<file path="src/rtl/fc_layer_sequencer.sv">
`default_nettype none
// ============================================================================
// Module      : fc_layer_sequencer
// Description : Time-multiplexed fully connected layer. Computes
//               out_j = sat((bias_j + sum_i in_i*w_ji) >>> FRAC_BITS)
//               with one MAC per cycle from a single-read-port weight/bias
//               memory. Results stream out over a valid/ready handshake.
// Ports       : clk, rst_n      - clock, synchronous active-low reset
//               start, in_vec   - begin a layer / input vector (latched)
//               busy            - high whenever not idle
//               w_rd_en, w_addr - memory read strobe and address
//               w_data          - read data, valid one cycle after w_rd_en
//               out_valid, out_ready, out_data, out_idx - result stream
//               done            - one-cycle pulse after the last neuron
// Options     : define FC_RELU_EN to clamp negative results to zero.
// Revision    : 1.0 - initial release
// ============================================================================
module fc_layer_sequencer #(
    parameter int  IN        = 1,
    parameter int  OUT       = 1,
    parameter int  DATA_SIZE = 8,
    parameter int  FRAC_BITS = 0,
    parameter int  ADDR_W    = ($clog2(IN*OUT+OUT) > 1) ? $clog2(IN*OUT+OUT) : 1,
    localparam int IDX_W     = (OUT > 1) ? $clog2(OUT) : 1
) (
    input  logic                        clk,
    input  logic                        rst_n,
    input  logic                        start,
    input  logic [IN*DATA_SIZE-1:0]     in_vec,
    output logic                        busy,
    output logic                        w_rd_en,
    output logic [ADDR_W-1:0]           w_addr,
    input  logic signed [DATA_SIZE-1:0] w_data,
    output logic                        out_valid,
    input  logic                        out_ready,
    output logic signed [DATA_SIZE-1:0] out_data,
    output logic [IDX_W-1:0]            out_idx,
    output logic                        done
);

    localparam int ACC_W = 2*DATA_SIZE + $clog2(IN+1);
    localparam int I_W   = (IN > 1) ? $clog2(IN) : 1;

    localparam logic [ADDR_W-1:0]       c_BIAS_BASE = ADDR_W'(IN*OUT);
    localparam logic [I_W-1:0]          c_I_LAST    = I_W'(IN-1);
    localparam logic [IDX_W-1:0]        c_J_LAST    = IDX_W'(OUT-1);
    localparam logic signed [ACC_W-1:0] c_SAT_MAX   =
        {{(ACC_W-DATA_SIZE+1){1'b0}}, {(DATA_SIZE-1){1'b1}}};
    localparam logic signed [ACC_W-1:0] c_SAT_MIN   =
        {{(ACC_W-DATA_SIZE+1){1'b1}}, {(DATA_SIZE-1){1'b0}}};

    typedef enum logic [2:0] {
        S_IDLE  = 3'd0,
        S_BIAS  = 3'd1,
        S_MAC   = 3'd2,
        S_DRAIN = 3'd3,
        S_EMIT  = 3'd4
    } state_t;

    state_t                      r_state, w_state_nxt;
    logic signed [DATA_SIZE-1:0] r_in [IN];
    logic [I_W-1:0]              r_i, w_i_nxt;
    logic [IDX_W-1:0]            r_j, w_j_nxt;
    logic [ADDR_W-1:0]           r_wptr, w_wptr_nxt;
    logic [ADDR_W-1:0]           r_addr, w_addr_nxt;
    logic signed [ACC_W-1:0]     r_acc, w_acc_nxt;
    logic                        r_busy, r_rd_en, r_valid, r_done;
    logic                        w_rd_nxt, w_valid_nxt, w_done_nxt;
    logic                        w_latch, w_res_load;
    logic signed [DATA_SIZE-1:0] r_data, w_res;
    logic [IDX_W-1:0]            r_idx;

    // Datapath: the word returning this cycle belongs to the read issued in
    // the previous cycle, so the input it multiplies is one index behind.
    logic [I_W-1:0]              w_mul_sel;
    logic signed [2*DATA_SIZE-1:0] w_prod;
    logic signed [ACC_W-1:0]     w_prod_ext, w_bias_ext, w_sum, w_shift;

    assign w_mul_sel  = (r_state == S_DRAIN) ? c_I_LAST : (r_i - I_W'(1));
    assign w_prod     = (2*DATA_SIZE)'(r_in[w_mul_sel]) * (2*DATA_SIZE)'(w_data);
    assign w_prod_ext = ACC_W'(w_prod);
    assign w_bias_ext = ACC_W'(w_data);
    assign w_sum      = r_acc + w_prod_ext;
    assign w_shift    = w_sum >>> FRAC_BITS;

    always_comb begin
        w_res = w_shift[DATA_SIZE-1:0];
        if (w_shift > c_SAT_MAX) begin
            w_res = c_SAT_MAX[DATA_SIZE-1:0];
        end else if (w_shift < c_SAT_MIN) begin
            w_res = c_SAT_MIN[DATA_SIZE-1:0];
        end
`ifdef FC_RELU_EN
        if (w_res[DATA_SIZE-1]) begin
            w_res = '0;
        end
`else
`endif
    end

    // Next-state and next-output logic. Outputs are registered from the
    // next-state values so they line up with the state they belong to.
    always_comb begin
        w_state_nxt = r_state;
        w_i_nxt     = r_i;
        w_j_nxt     = r_j;
        w_wptr_nxt  = r_wptr;
        w_addr_nxt  = r_addr;
        w_acc_nxt   = r_acc;
        w_rd_nxt    = 1'b0;
        w_valid_nxt = r_valid;
        w_done_nxt  = 1'b0;
        w_latch     = 1'b0;
        w_res_load  = 1'b0;
        case (r_state)
            S_IDLE: begin
                if (start) begin
                    w_latch     = 1'b1;
                    w_j_nxt     = '0;
                    w_wptr_nxt  = '0;
                    w_rd_nxt    = 1'b1;
                    w_addr_nxt  = c_BIAS_BASE;
                    w_state_nxt = S_BIAS;
                end
            end
            S_BIAS: begin
                w_i_nxt     = '0;
                w_rd_nxt    = 1'b1;
                w_addr_nxt  = r_wptr;
                w_wptr_nxt  = r_wptr + ADDR_W'(1);
                w_state_nxt = S_MAC;
            end
            S_MAC: begin
                // First return of a neuron is its bias; the rest are weights.
                w_acc_nxt = (r_i == '0) ? w_bias_ext : w_sum;
                if (r_i == c_I_LAST) begin
                    w_state_nxt = S_DRAIN;
                end else begin
                    w_i_nxt    = r_i + I_W'(1);
                    w_rd_nxt   = 1'b1;
                    w_addr_nxt = r_wptr;
                    w_wptr_nxt = r_wptr + ADDR_W'(1);
                end
            end
            S_DRAIN: begin
                w_acc_nxt   = w_sum;
                w_res_load  = 1'b1;
                w_valid_nxt = 1'b1;
                w_state_nxt = S_EMIT;
            end
            S_EMIT: begin
                if (out_ready) begin
                    w_valid_nxt = 1'b0;
                    if (r_j == c_J_LAST) begin
                        w_done_nxt  = 1'b1;
                        w_state_nxt = S_IDLE;
                    end else begin
                        w_j_nxt     = r_j + IDX_W'(1);
                        w_rd_nxt    = 1'b1;
                        w_addr_nxt  = c_BIAS_BASE + ADDR_W'(w_j_nxt);
                        w_state_nxt = S_BIAS;
                    end
                end
            end
            default: begin
                w_state_nxt = S_IDLE;
            end
        endcase
    end

    always_ff @(posedge clk) begin
        if (!rst_n) begin
            r_state <= S_IDLE;
        end else begin
            r_state <= w_state_nxt;
        end
    end

    always_ff @(posedge clk) begin
        if (!rst_n) begin
            r_i     <= '0;
            r_j     <= '0;
            r_wptr  <= '0;
            r_addr  <= '0;
            r_acc   <= '0;
            r_busy  <= 1'b0;
            r_rd_en <= 1'b0;
            r_valid <= 1'b0;
            r_done  <= 1'b0;
            r_data  <= '0;
            r_idx   <= '0;
            for (int k = 0; k < IN; k++) begin
                r_in[k] <= '0;
            end
        end else begin
            r_i     <= w_i_nxt;
            r_j     <= w_j_nxt;
            r_wptr  <= w_wptr_nxt;
            r_addr  <= w_addr_nxt;
            r_acc   <= w_acc_nxt;
            r_busy  <= (w_state_nxt != S_IDLE);
            r_rd_en <= w_rd_nxt;
            r_valid <= w_valid_nxt;
            r_done  <= w_done_nxt;
            if (w_res_load) begin
                r_data <= w_res;
                r_idx  <= r_j;
            end
            if (w_latch) begin
                for (int k = 0; k < IN; k++) begin
                    r_in[k] <= in_vec[k*DATA_SIZE +: DATA_SIZE];
                end
            end
        end
    end

    assign busy      = r_busy;
    assign w_rd_en   = r_rd_en;
    assign w_addr    = r_addr;
    assign out_valid = r_valid;
    assign out_data  = r_data;
    assign out_idx   = r_idx;
    assign done      = r_done;

endmodule
`default_nettype wire

</file>
<file path="config.mk">
export PLATFORM = asap7
export DESIGN_NAME = fc_layer_sequencer
export DESIGN_NICKNAME = d
export VERILOG_FILES = /design/src/rtl/fc_layer_sequencer.sv
export SDC_FILE = /design/constraint.sdc
export NUM_CORES = 1
export LEC_CHECK = 0
export BUFFER_PORTS_ARGS = -buffer_cell BUFx4_ASAP7_75t_R
export CORE_MARGIN = 2
export CORE_UTILIZATION = 60
export CORNER = BC
export CTS_CLUSTER_SIZE = 20
export DETAILED_ROUTE_END_ITERATION = 8
export HOLD_SLACK_MARGIN = 8.0
export PLACE_DENSITY = 0.81
export SLEW_MARGIN = 5
export SYNTH_ARGS = -nofsm -noshare
export SYNTH_HDL_FRONTEND = slang
export SYNTH_SLANG_ARGS = --single-unit
</file>
<file path="constraint.sdc">
# times in ps, capacitances in fF
create_clock -name clk -period 649 [get_ports clk]
set_clock_uncertainty 5 [all_clocks]
set_input_delay 64.9 -clock clk [delete_from_list [all_inputs] [get_ports clk]]
set_output_delay 64.9 -clock clk [all_outputs]
set_load 2 [all_outputs]
</file>
# Word-level counts from Yosys, hierarchy flattened
# Memory sizes are Yosys's and may differ from the RTL's.
# Index checks and enable logic that the tools add are counted.
op_classes:
  n_addsub: 5
  multipliers: 1
  order_cmp: 2
  eq_ne: 8
  muxes: 38
  n_reduce_logical: 14
ops:
  columns: ["operator", "n"]
  rows:
  - ["case mux 17 bit (2 select lines)", 1]
  - ["two-way mux 8 bit", 3]
  - ["two-way mux 1 bit", 23]
  - ["adder 17 x 16 -> 17 bit", 1]
  - ["> comparator 17 x 8 -> 1 bit (second input constant)", 1]
  - ["< comparator 17 x 8 -> 1 bit (second input constant)", 1]
  - ["two-way mux 17 bit", 1]
  - ["multiplier 8 x 8 -> 16 bit", 1]
  - ["case mux 3 bit (5 select lines)", 1]
  - ["two-way mux 3 bit", 3]
  - ["AND reduction 3 bit", 3]
  - ["inequality test 2 bit (second input constant)", 4]
  - ["case mux 1 bit (4 select lines)", 2]
  - ["nonzero test 2 bit", 4]
  - ["OR reduction 8 bit", 1]
  - ["== test 3 x 2 -> 1 bit (second input constant)", 2]
  - ["case mux 1 bit (2 select lines)", 3]
  - ["nonzero test 3 bit", 2]
  - ["AND reduction 5 bit", 1]
  - ["nonzero test 4 bit", 1]
  - ["adder 1 bit (second input constant)", 3]
  - ["== test 3 x 1 -> 1 bit (second input constant)", 1]
  - ["== test 3 bit (second input constant)", 1]
  - ["logical NOT 3 bit", 1]
  - ["other kinds (3)", 3]
word_totals:
  register_bits: 37
  ram_bits: 8
  inputBits: 20
  output_inout_bits: 14
  word_cells: 81
  n_memories: 1
memory_table:
  columns: ["name", "depth", "width", "read_ports", "rd_ports_with_merged_regs", "write_ports", "line_no", "rtl"]
  rows:
  - ["r_in", 1, 8, 1, 0, 1, "61", "logic signed [DATA_SIZE-1:0] r_in [IN];"]

# Logic depth before layout (Yosys ltp)
# Gate-level depths: netlist of run 1.
logic_depth:
  word_depth: 7
  depth_mapped: 23
  depth_no_buf: 22

# Worst setup path after synthesis of run 1
# Ideal clock, no wire load.
synth_timing:
  kind: "input -> register"
  startpoint: "input port w_data[0]"
  endpoint: "register r_data[6] (netlist: out_data[6])"
  setup_ps: 15.1
  t_arrival_ps: 588.4
  required_ps: 628.9
  slack_ps: 40.5
  cell_stages: 21
  path_cell_list: "BUFx2 -> NAND2x1 -> FAx1 -> FAx1 -> XOR2x2 -> FAx1 -> OR3x1 -> INVx1 -> NOR2x1 -> FAx1 -> INVx1 -> FAx1 -> FAx1 -> AND2x2 -> AO222x2 -> XNOR2x1 -> OR3x1 -> NOR2x1 -> AND5x2 -> OA211x2 -> OA31x2"
synth_via:
  elab_chain_cells: 5
  word_cells_on_any_way: 6
synth_rtl:
  columns: ["item", "line_no", "rtl"]
  rows:
  - ["from (decl)", "33", "input logic signed [DATA_SIZE-1:0] w_data,"]
  - ["multiplier 8 x 8 -> 16 bit (*)", "80", "assign w_prod = (2*DATA_SIZE)'(r_in[w_mul_sel]) * (2*DATA_SIZE)'(w_data);"]
  - ["adder 17 x 16 -> 17 bit (*)", "83", "assign w_sum = r_acc + w_prod_ext;"]
  - ["< comparator 17 x 8 -> 1 bit", "90", "end else if (w_shift < c_SAT_MIN) begin"]
  - ["two-way mux 8 bit", "90", null]
  - ["two-way mux 8 bit (*)", "88", "if (w_shift > c_SAT_MAX) begin"]
  - ["to (signal assigned)", "206", "r_data <= w_res;"]
  - ["to (decl)", "70", "logic signed [DATA_SIZE-1:0] r_data, w_res;"]
# Every way passes the cells marked *; elsewhere a longest branch is shown, timed or not.
# A chain may end at the register's enable or synchronous reset.

# Worst setup path after layout of run 1
layout_timing:
  startpoint: "memory r_in[0][5]"
  endpoint: "register r_acc[16]"
layout_via:
  elab_chain_cells: 5
layout_rtl:
  columns: ["item", "line_no", "rtl"]
  rows:
  - ["from (decl)", "61", null]
  - ["memory read (1 x 8 bit) (*)", null, null]
  - ["multiplier 8 x 8 -> 16 bit (*)", "80", null]
  - ["adder 17 x 16 -> 17 bit (*)", "83", null]
  - ["two-way mux 17 bit", "135", "w_acc_nxt = (r_i == '0) ? w_bias_ext : w_sum;"]
  - ["case mux 17 bit (2 select lines) (*)", "115", "case (r_state)"]
  - ["to (signal assigned)", "200", "r_acc <= w_acc_nxt;"]
  - ["to (decl)", "66", "logic signed [ACC_W-1:0] r_acc, w_acc_nxt;"]
# Marks and branches as above.

==> flow_summary.yaml, run 1 <==
clock_network:
  cts_tree: "built"
  cts_root_buffer: "BUFx4"
  ctsHoldBuffers: 0
  cts.htree.levels: 2
  path_clk_slew_ps: 20
  cts.sinks: 42
  cts_setup_buffers: 0
  postCtsResizedCells: 0
  clk_path_buf_depth: 2
  cts_buffers: 5
  clock_latency_ps: 46
routing:
  wl_m2_um: 477
  m4WireLength_um: 153
  vias: 4818
  drtAntennaViolNets: 0
  firstDrtPassIters: 4
  wl_um: 1380
  m3_length_um: 732
  drc: 0
  wl_per_cell_um: 2.01
  vias_per_cell: 7.02
  drtIter0Drc: 112
floorplan:
  die-height_um: 14.9
  initial_core_util_pct: 62.7
  dieArea_um2: 222
  core_area_um2: 114
  rows: 39
  io_pins: 34
  die_w_um: 14.9
logic_synthesis:
  postSynthCellCount: 588
  synth.yosys.seq_area_share_pct: 17.2
  synthesis.nets: 671
  ys_ff_latch: 42
  synth_top_area_share_pct: 18.0
  postSynthAreaPerCell_um2: 0.121
  yosys.area.top_type: "FAx1"
  ys_types: 39
  yosys_warnings: 1
  netlist_area_um2: 71.3
  ys_top_cells_by_area: "FAx1 (18%), DFFHQNx1 (17%), NAND2x1 (7.4%), INVx1 (6.7%), XNOR2x2 (6.7%)"
setup_path:
  crit_top_cell: "FAx1"
  slowest_stage: "FAx1"
  crit_buf_inv: 6
  crit_family: "adder cells"
  cp-start-kind: "register"
  path_cells: "INVx1 -> BUFx3 -> NAND2x1 -> FAx1 -> FAx1 -> INVx1 -> FAx1 -> INVx1 -> FAx1 -> FAx1 -> INVx1 -> FAx1 -> AND2x2 -> AO22x1 -> OA211x2 -> OA21x2 -> AO21x1 -> XNOR2x1 -> BUFx3 -> OA211x2 -> AOI211x1"
  required_ps: 677
  slowest_delay_ps: 67
  rrSetupSlack_ps: 31
  worstPathArrival_ps: 646
  crit_type: "reg2reg"
  cp-end-kind: "register"
  crit_fanout: 8
power_and_ir_drop:
  seq_power_share_pct: 12.2
  p_comb_share_pct: 82.6
  intPower_uw: 625
  switching_share_pct: 46.5
  cellPowerDensity_mw_per_mm2: 15300
  clkPwrFrac_pct: 5.2
  irDropWorstVdd_mv: 6.98
  power.leakage_uw: 0.0542
  switching_power_uw: 542
placement:
  gp_congestion: 0.610
  placed_area_um2: 75.3
  hpwlAfterDp_um: 1150
  post-place-ws_ps: 11.4
  io_buffers: 32
timing:
  rsz0062_at_grt: "no"
  finalSetupViolCount: 0
  fin_ws_ps: 30.7
  finalCritPeriodShare_pct: 95.3
  fmax_mhz: 1620
  timing.hold.ws_ps: 36.3
  slew_violations: 0
  maxSlewHeadroom_pct: 60.1
  layout_min_cycle_time_ps: 618
  worst_pin_slew_ps: 128
  final_hold_viol_count: 0
  setup-tns-final_ps: 0
final_layout:
  seqCellArea_um2: 12.2
  area_growth_pct: 6.71
  diodes: 0
  layout-drive-gt1-share_pct: 40.0
  stdcell_area_um2: 76.1
  multi_input_area_um2: 52.1
  fill_cells: 592
  nNetsFinal: 690
  utilization_pct: 66.9
grt:
  overflow: 0
  grt_pass1_vias: 4738
  grt_first_pass_wirelength_um: 2290
  grtUsageTotal_pct: 7.69
  grt_start_max_net_pins: 37
run_status:
  status: "complete, no violations"
run:
  cap_violations: 0
worst_hold_path:
  hold_class: "in2reg"
-- power by group through the flow --
| stage | clock network [uW] | logic, uW | registers, uW |
|---|---|---|---|
| 6_report | 60.5 | 965 | 142 |
| 5_1_grt | 63.6 | 1000 | 143 |
| 4_1_cts | 61.1 | 960 | 142 |
| 3_5_place_dp | 0 | 959 | 146 |
| 3_3_place_gp | 0 | 946 | 146 |
| 2_1_floorplan | 0 | 889 | 140 |
-- final timing paths --
check,startpoint,endpoint,cells after the start
worst min register to register,r_acc[16],r_acc[16],1
worst max-delay path,r_in[0][5],r_acc[16],21
worst min-delay path,out_ready,done,2
worst max register to register,r_in[0][5],r_acc[16],21
-- synth_stat cells --
library cell and count:
AOI21x1 3, AND2x2 50, AO222x2 1, OA21x2 27, AND4x1 2, XOR2x1 1
XNOR2x2 30, AO32x1 4, NOR3x1 1, AND3x1 10, OR3x1 9, INVx1 110
OA211x2 29, AO21x1 17, AOI211x1 6, FAx1 63, BUFx4f 1, MAJx2 13
OR4x1 1, AND3x2 1, XNOR2x1 5, OAI21x1 7, BUFx3 3, BUFx6f 1
NOR2x1 18, OA31x2 6, AO31x2 1, OR2x2 9, AO22x1 1, OR5x1 1
OAI22x1 2, OA22x2 1, AND5x1 1, DFFHQNx1 42, XOR2x2 27, TIELOx1 1
BUFx2 22, AND5x2 1, NAND2x1 60
-- stage by stage --
stage	power (uW)	cells
3_3_place_gp	1090	678
2_1_floorplan	1030	588
5_1_grt	1210	686
6_report	1170	686
3_5_place_dp	1110	678
4_1_cts	1160	686
-- cell families after synthesis --
kind of cell    synth area share, %
compound gates                 17.7
xor+xnor                       14.3
fa+ha+maj                      20.4
buf+inv                        9.73
flops                          17.2
other cells                  0.0613
simple gates                   20.7
-- metal layers --
layer	up-vias	part of all wire, %	GRT usage [%]
M1	1739	-	-
M2	2754	35	17.0
M3	302	53	16.9
M4	23	11	2.10
M5	0	1.0	0.928
M6	0	0	0
M7	-	0	0
-- area by class of cell --
cell class                      instances  area share (%)
Tie cell                                1          0.0575
Multi-Input combinational cell        408            68.4
Inverter                              110            6.32
Clock inverter                          3           0.326
Timing Repair Buffer                   39            5.10
Sequential cell                        42            16.1
Tap cell                               78            2.99
Clock buffer                            5           0.670
-- flip-flops by register name (all words and copies together) (netlist names) --
| name | cells |
|---|---|
| r_acc | 17 |
| out_data | 8 |
| r_in | 8 |
| r_state | 3 |
| busy | 1 |
| done | 1 |
| out_valid | 1 |
| r_wptr | 1 |
| w_addr | 1 |
| w_rd_en | 1 |
-- layout by cell type (no fill, tap or decap), types with 9 or more instances in the layout --
cell type  count
AND3x1        10
OA21x2        27
DFFHQNx1      42
XNOR2x2       30
FAx1          63
OR2x2          9
AND2x2        50
BUFx4         37
AO21x1        17
XOR2x2        27
MAJx2         13
OR3x1          9
NOR2x1        18
OA211x2       29
NAND2x1       60
INVx1        110
(Power assumes the default switching activity.)
==> run 2, diff against run 1 <==
==> constraint.sdc (replaced) <==
# times in ps, capacitances in fF
create_clock -name clk -period 649 [get_ports clk]
set_clock_uncertainty 5 [all_clocks]
set_input_delay 97.35 -clock clk [delete_from_list [all_inputs] [get_ports clk]]
set_output_delay 97.35 -clock clk [all_outputs]
set_load 2 [all_outputs]
==> run 2 against run 1 <==
Combinational power is 0.5% higher. Non-clock buffer count is 7 higher. Hold slack gained 2.1 ps. Largest power group unchanged. Via count is 2.2% lower. Sequential power about the same. Setup slack got worse by 6.8 ps. First-iteration DRC count decreased by 35%. Sequential share of layout area decreased by 0.22 points. Count of clock-buffer cells in the layout is 2 higher. Core utilization up 0.92 points. Final area rose by 1.4%. Clock power rose by 36%.
==> flow_summary.yaml, run 2 (synthesis gave the netlist of run 1 again) <==
power_and_ir_drop:
  intPower_uw: 652
  switching_power_uw: 542
  cellPowerDensity_mw_per_mm2: 15500
  p_comb_share_pct: 81.2
  clkPwrFrac_pct: 6.9
  power.leakage_uw: 0.0553
  irDropWorstVdd_mv: 6.43
  seq_power_share_pct: 11.9
  switching_share_pct: 45.4
timing:
  rsz0062_at_grt: "no"
  finalCritPeriodShare_pct: 96.3
  final_hold_viol_count: 0
  layout_min_cycle_time_ps: 625
  slew_violations: 0
  timing.hold.ws_ps: 38.5
  finalSetupViolCount: 0
  fmax_mhz: 1600
  maxSlewHeadroom_pct: 60.4
  worst_pin_slew_ps: 127
floorplan:
  io_pins: 34
  die_w_um: 14.9
  die-height_um: 14.9
  dieArea_um2: 222
  core_area_um2: 114
  initial_core_util_pct: 62.7
  rows: 39
routing:
  wl_m2_um: 482
  m3_length_um: 687
  drtIter0Drc: 73
  vias: 4711
  m4WireLength_um: 156
  firstDrtPassIters: 3
  vias_per_cell: 6.80
  wl_per_cell_um: 1.94
  drc: 0
  drtAntennaViolNets: 0
  wl_um: 1340
clock_network:
  clk_path_buf_depth: 2
  cts_buffers: 5
  cts_tree: "built"
  path_clk_slew_ps: 22
  cts.sinks: 42
  clock_latency_ps: 45
  cts.htree.levels: 2
  ctsHoldBuffers: 0
  cts_root_buffer: "BUFx4"
grt:
  grt_first_pass_wirelength_um: 2220
  grtUsageTotal_pct: 7.40
  grt_pass1_vias: 4587
  grt_start_max_net_pins: 37
  overflow: 0
final_layout:
  area_growth_pct: 8.18
  stdcell_area_um2: 77.2
  diodes: 0
  layout-drive-gt1-share_pct: 40.8
  layout.cells.most_common: "INVx1"
  fill_cells: 593
  largest_reg_flops: 17
  layout_common_cells: "INVx1 (109), FAx1 (63), NAND2x1 (60), AND2x2 (50), DFFHQNx1 (42)"
  nNetsFinal: 697
  largest-register: "r_acc"
placement:
  hpwlAfterDp_um: 1130
  io_buffers: 32
  gp_congestion: 0.620
  placed_area_um2: 75.9
setup_path:
  crit_type: "reg2reg"
  worstPathArrival_ps: 652
  required_ps: 676
  cp-end-kind: "register"
  cp-start-kind: "register"
  crit_fanout: 7
run:
  cap_violations: 0
worst_hold_path:
  hold_class: "reg2reg"
run_status:
  status: "complete, no violations"
==> run 2: metal layers <==
layer	global-route usage [%]	vias up
M1	-	1753
M2	17.0	2663
M3	15.5	273
M4	2.43	20
M5	0.768	2
M6	0	0
M7	0	-
==> run 2: worst paths after layout <==
kind	endpoint	slack (ps)	from	depth (start not counted)
max	r_acc[16]	24	r_in[0][4]	22
min	r_acc[16]	38	r_acc[16]	1
max reg2reg	r_acc[16]	24	r_in[0][4]	22
min reg2reg	r_acc[16]	38	r_acc[16]	1
==> run 2: final cells by class <==
| class | instances | area, um2 | area share (%) |
|---|---|---|---|
| tap | 78 | 2.27 | 2.95 |
| clock inverter | 1 | 0.117 | 0.151 |
| multi-input combinational | 408 | 52.1 | 67.5 |
| clock buffer | 7 | 1.06 | 1.38 |
| timing repair buffer | 46 | 4.49 | 5.82 |
| tie | 1 | 0.0437 | 0.0567 |
| inverter | 110 | 4.83 | 6.25 |
| sequential | 42 | 12.2 | 15.9 |
==> run 2: critical path, cell delays in order, from the launching register on <==
cell and delay, ps:
DFFHQNx1 47, INVx1 27, NAND2x1 21, FAx1 49, FAx1 54, XOR2x2 33, FAx1 39, OR3x1 26
INVx1 11, NOR2x1 14, FAx1 19, INVx1 12, FAx1 30, FAx1 34, AND2x2 24, AO22x1 21
OA211x2 23, OA21x2 20, AO21x1 19, XNOR2x1 24, BUFx3 22, OA211x2 24, AOI211x1 11
==> run 2: stage by stage <==
step / utilization [%] / instances / setup TNS (ps) / power (uW) / setup WS [ps]
CTS: 67.8 / 692 / 0 / 1190 / 21.1
floorplan: - / 588 / 0 / 1030 / 8.04
detailed placement: 66.7 / 684 / -37.2 / 1110 / -5.88
finish: 67.8 / 693 / 0 / 1190 / 24.0
global route: 67.8 / 693 / 0 / 1240 / 1.38
global placement: 66.7 / 684 / 0 / 1100 / 0.772
==> run 2: repair_timing <==
action / 4_1_cts / 5_1_grt
setup buffers: 0 / 1
endpoints found under the setup margin: 0 / 1
gates resized for setup: 0 / 1
==> run 2: power groups by stage <==
stage                     clock network (uW)  logic (uW)  registers [uW]
after floorplan                            0         889             140
after global placement                     0         955             146
after detailed placement                   0         966             146
after CTS                               82.9         967             142
after global routing                    85.2        1010             143
final                                   82.4         970             142
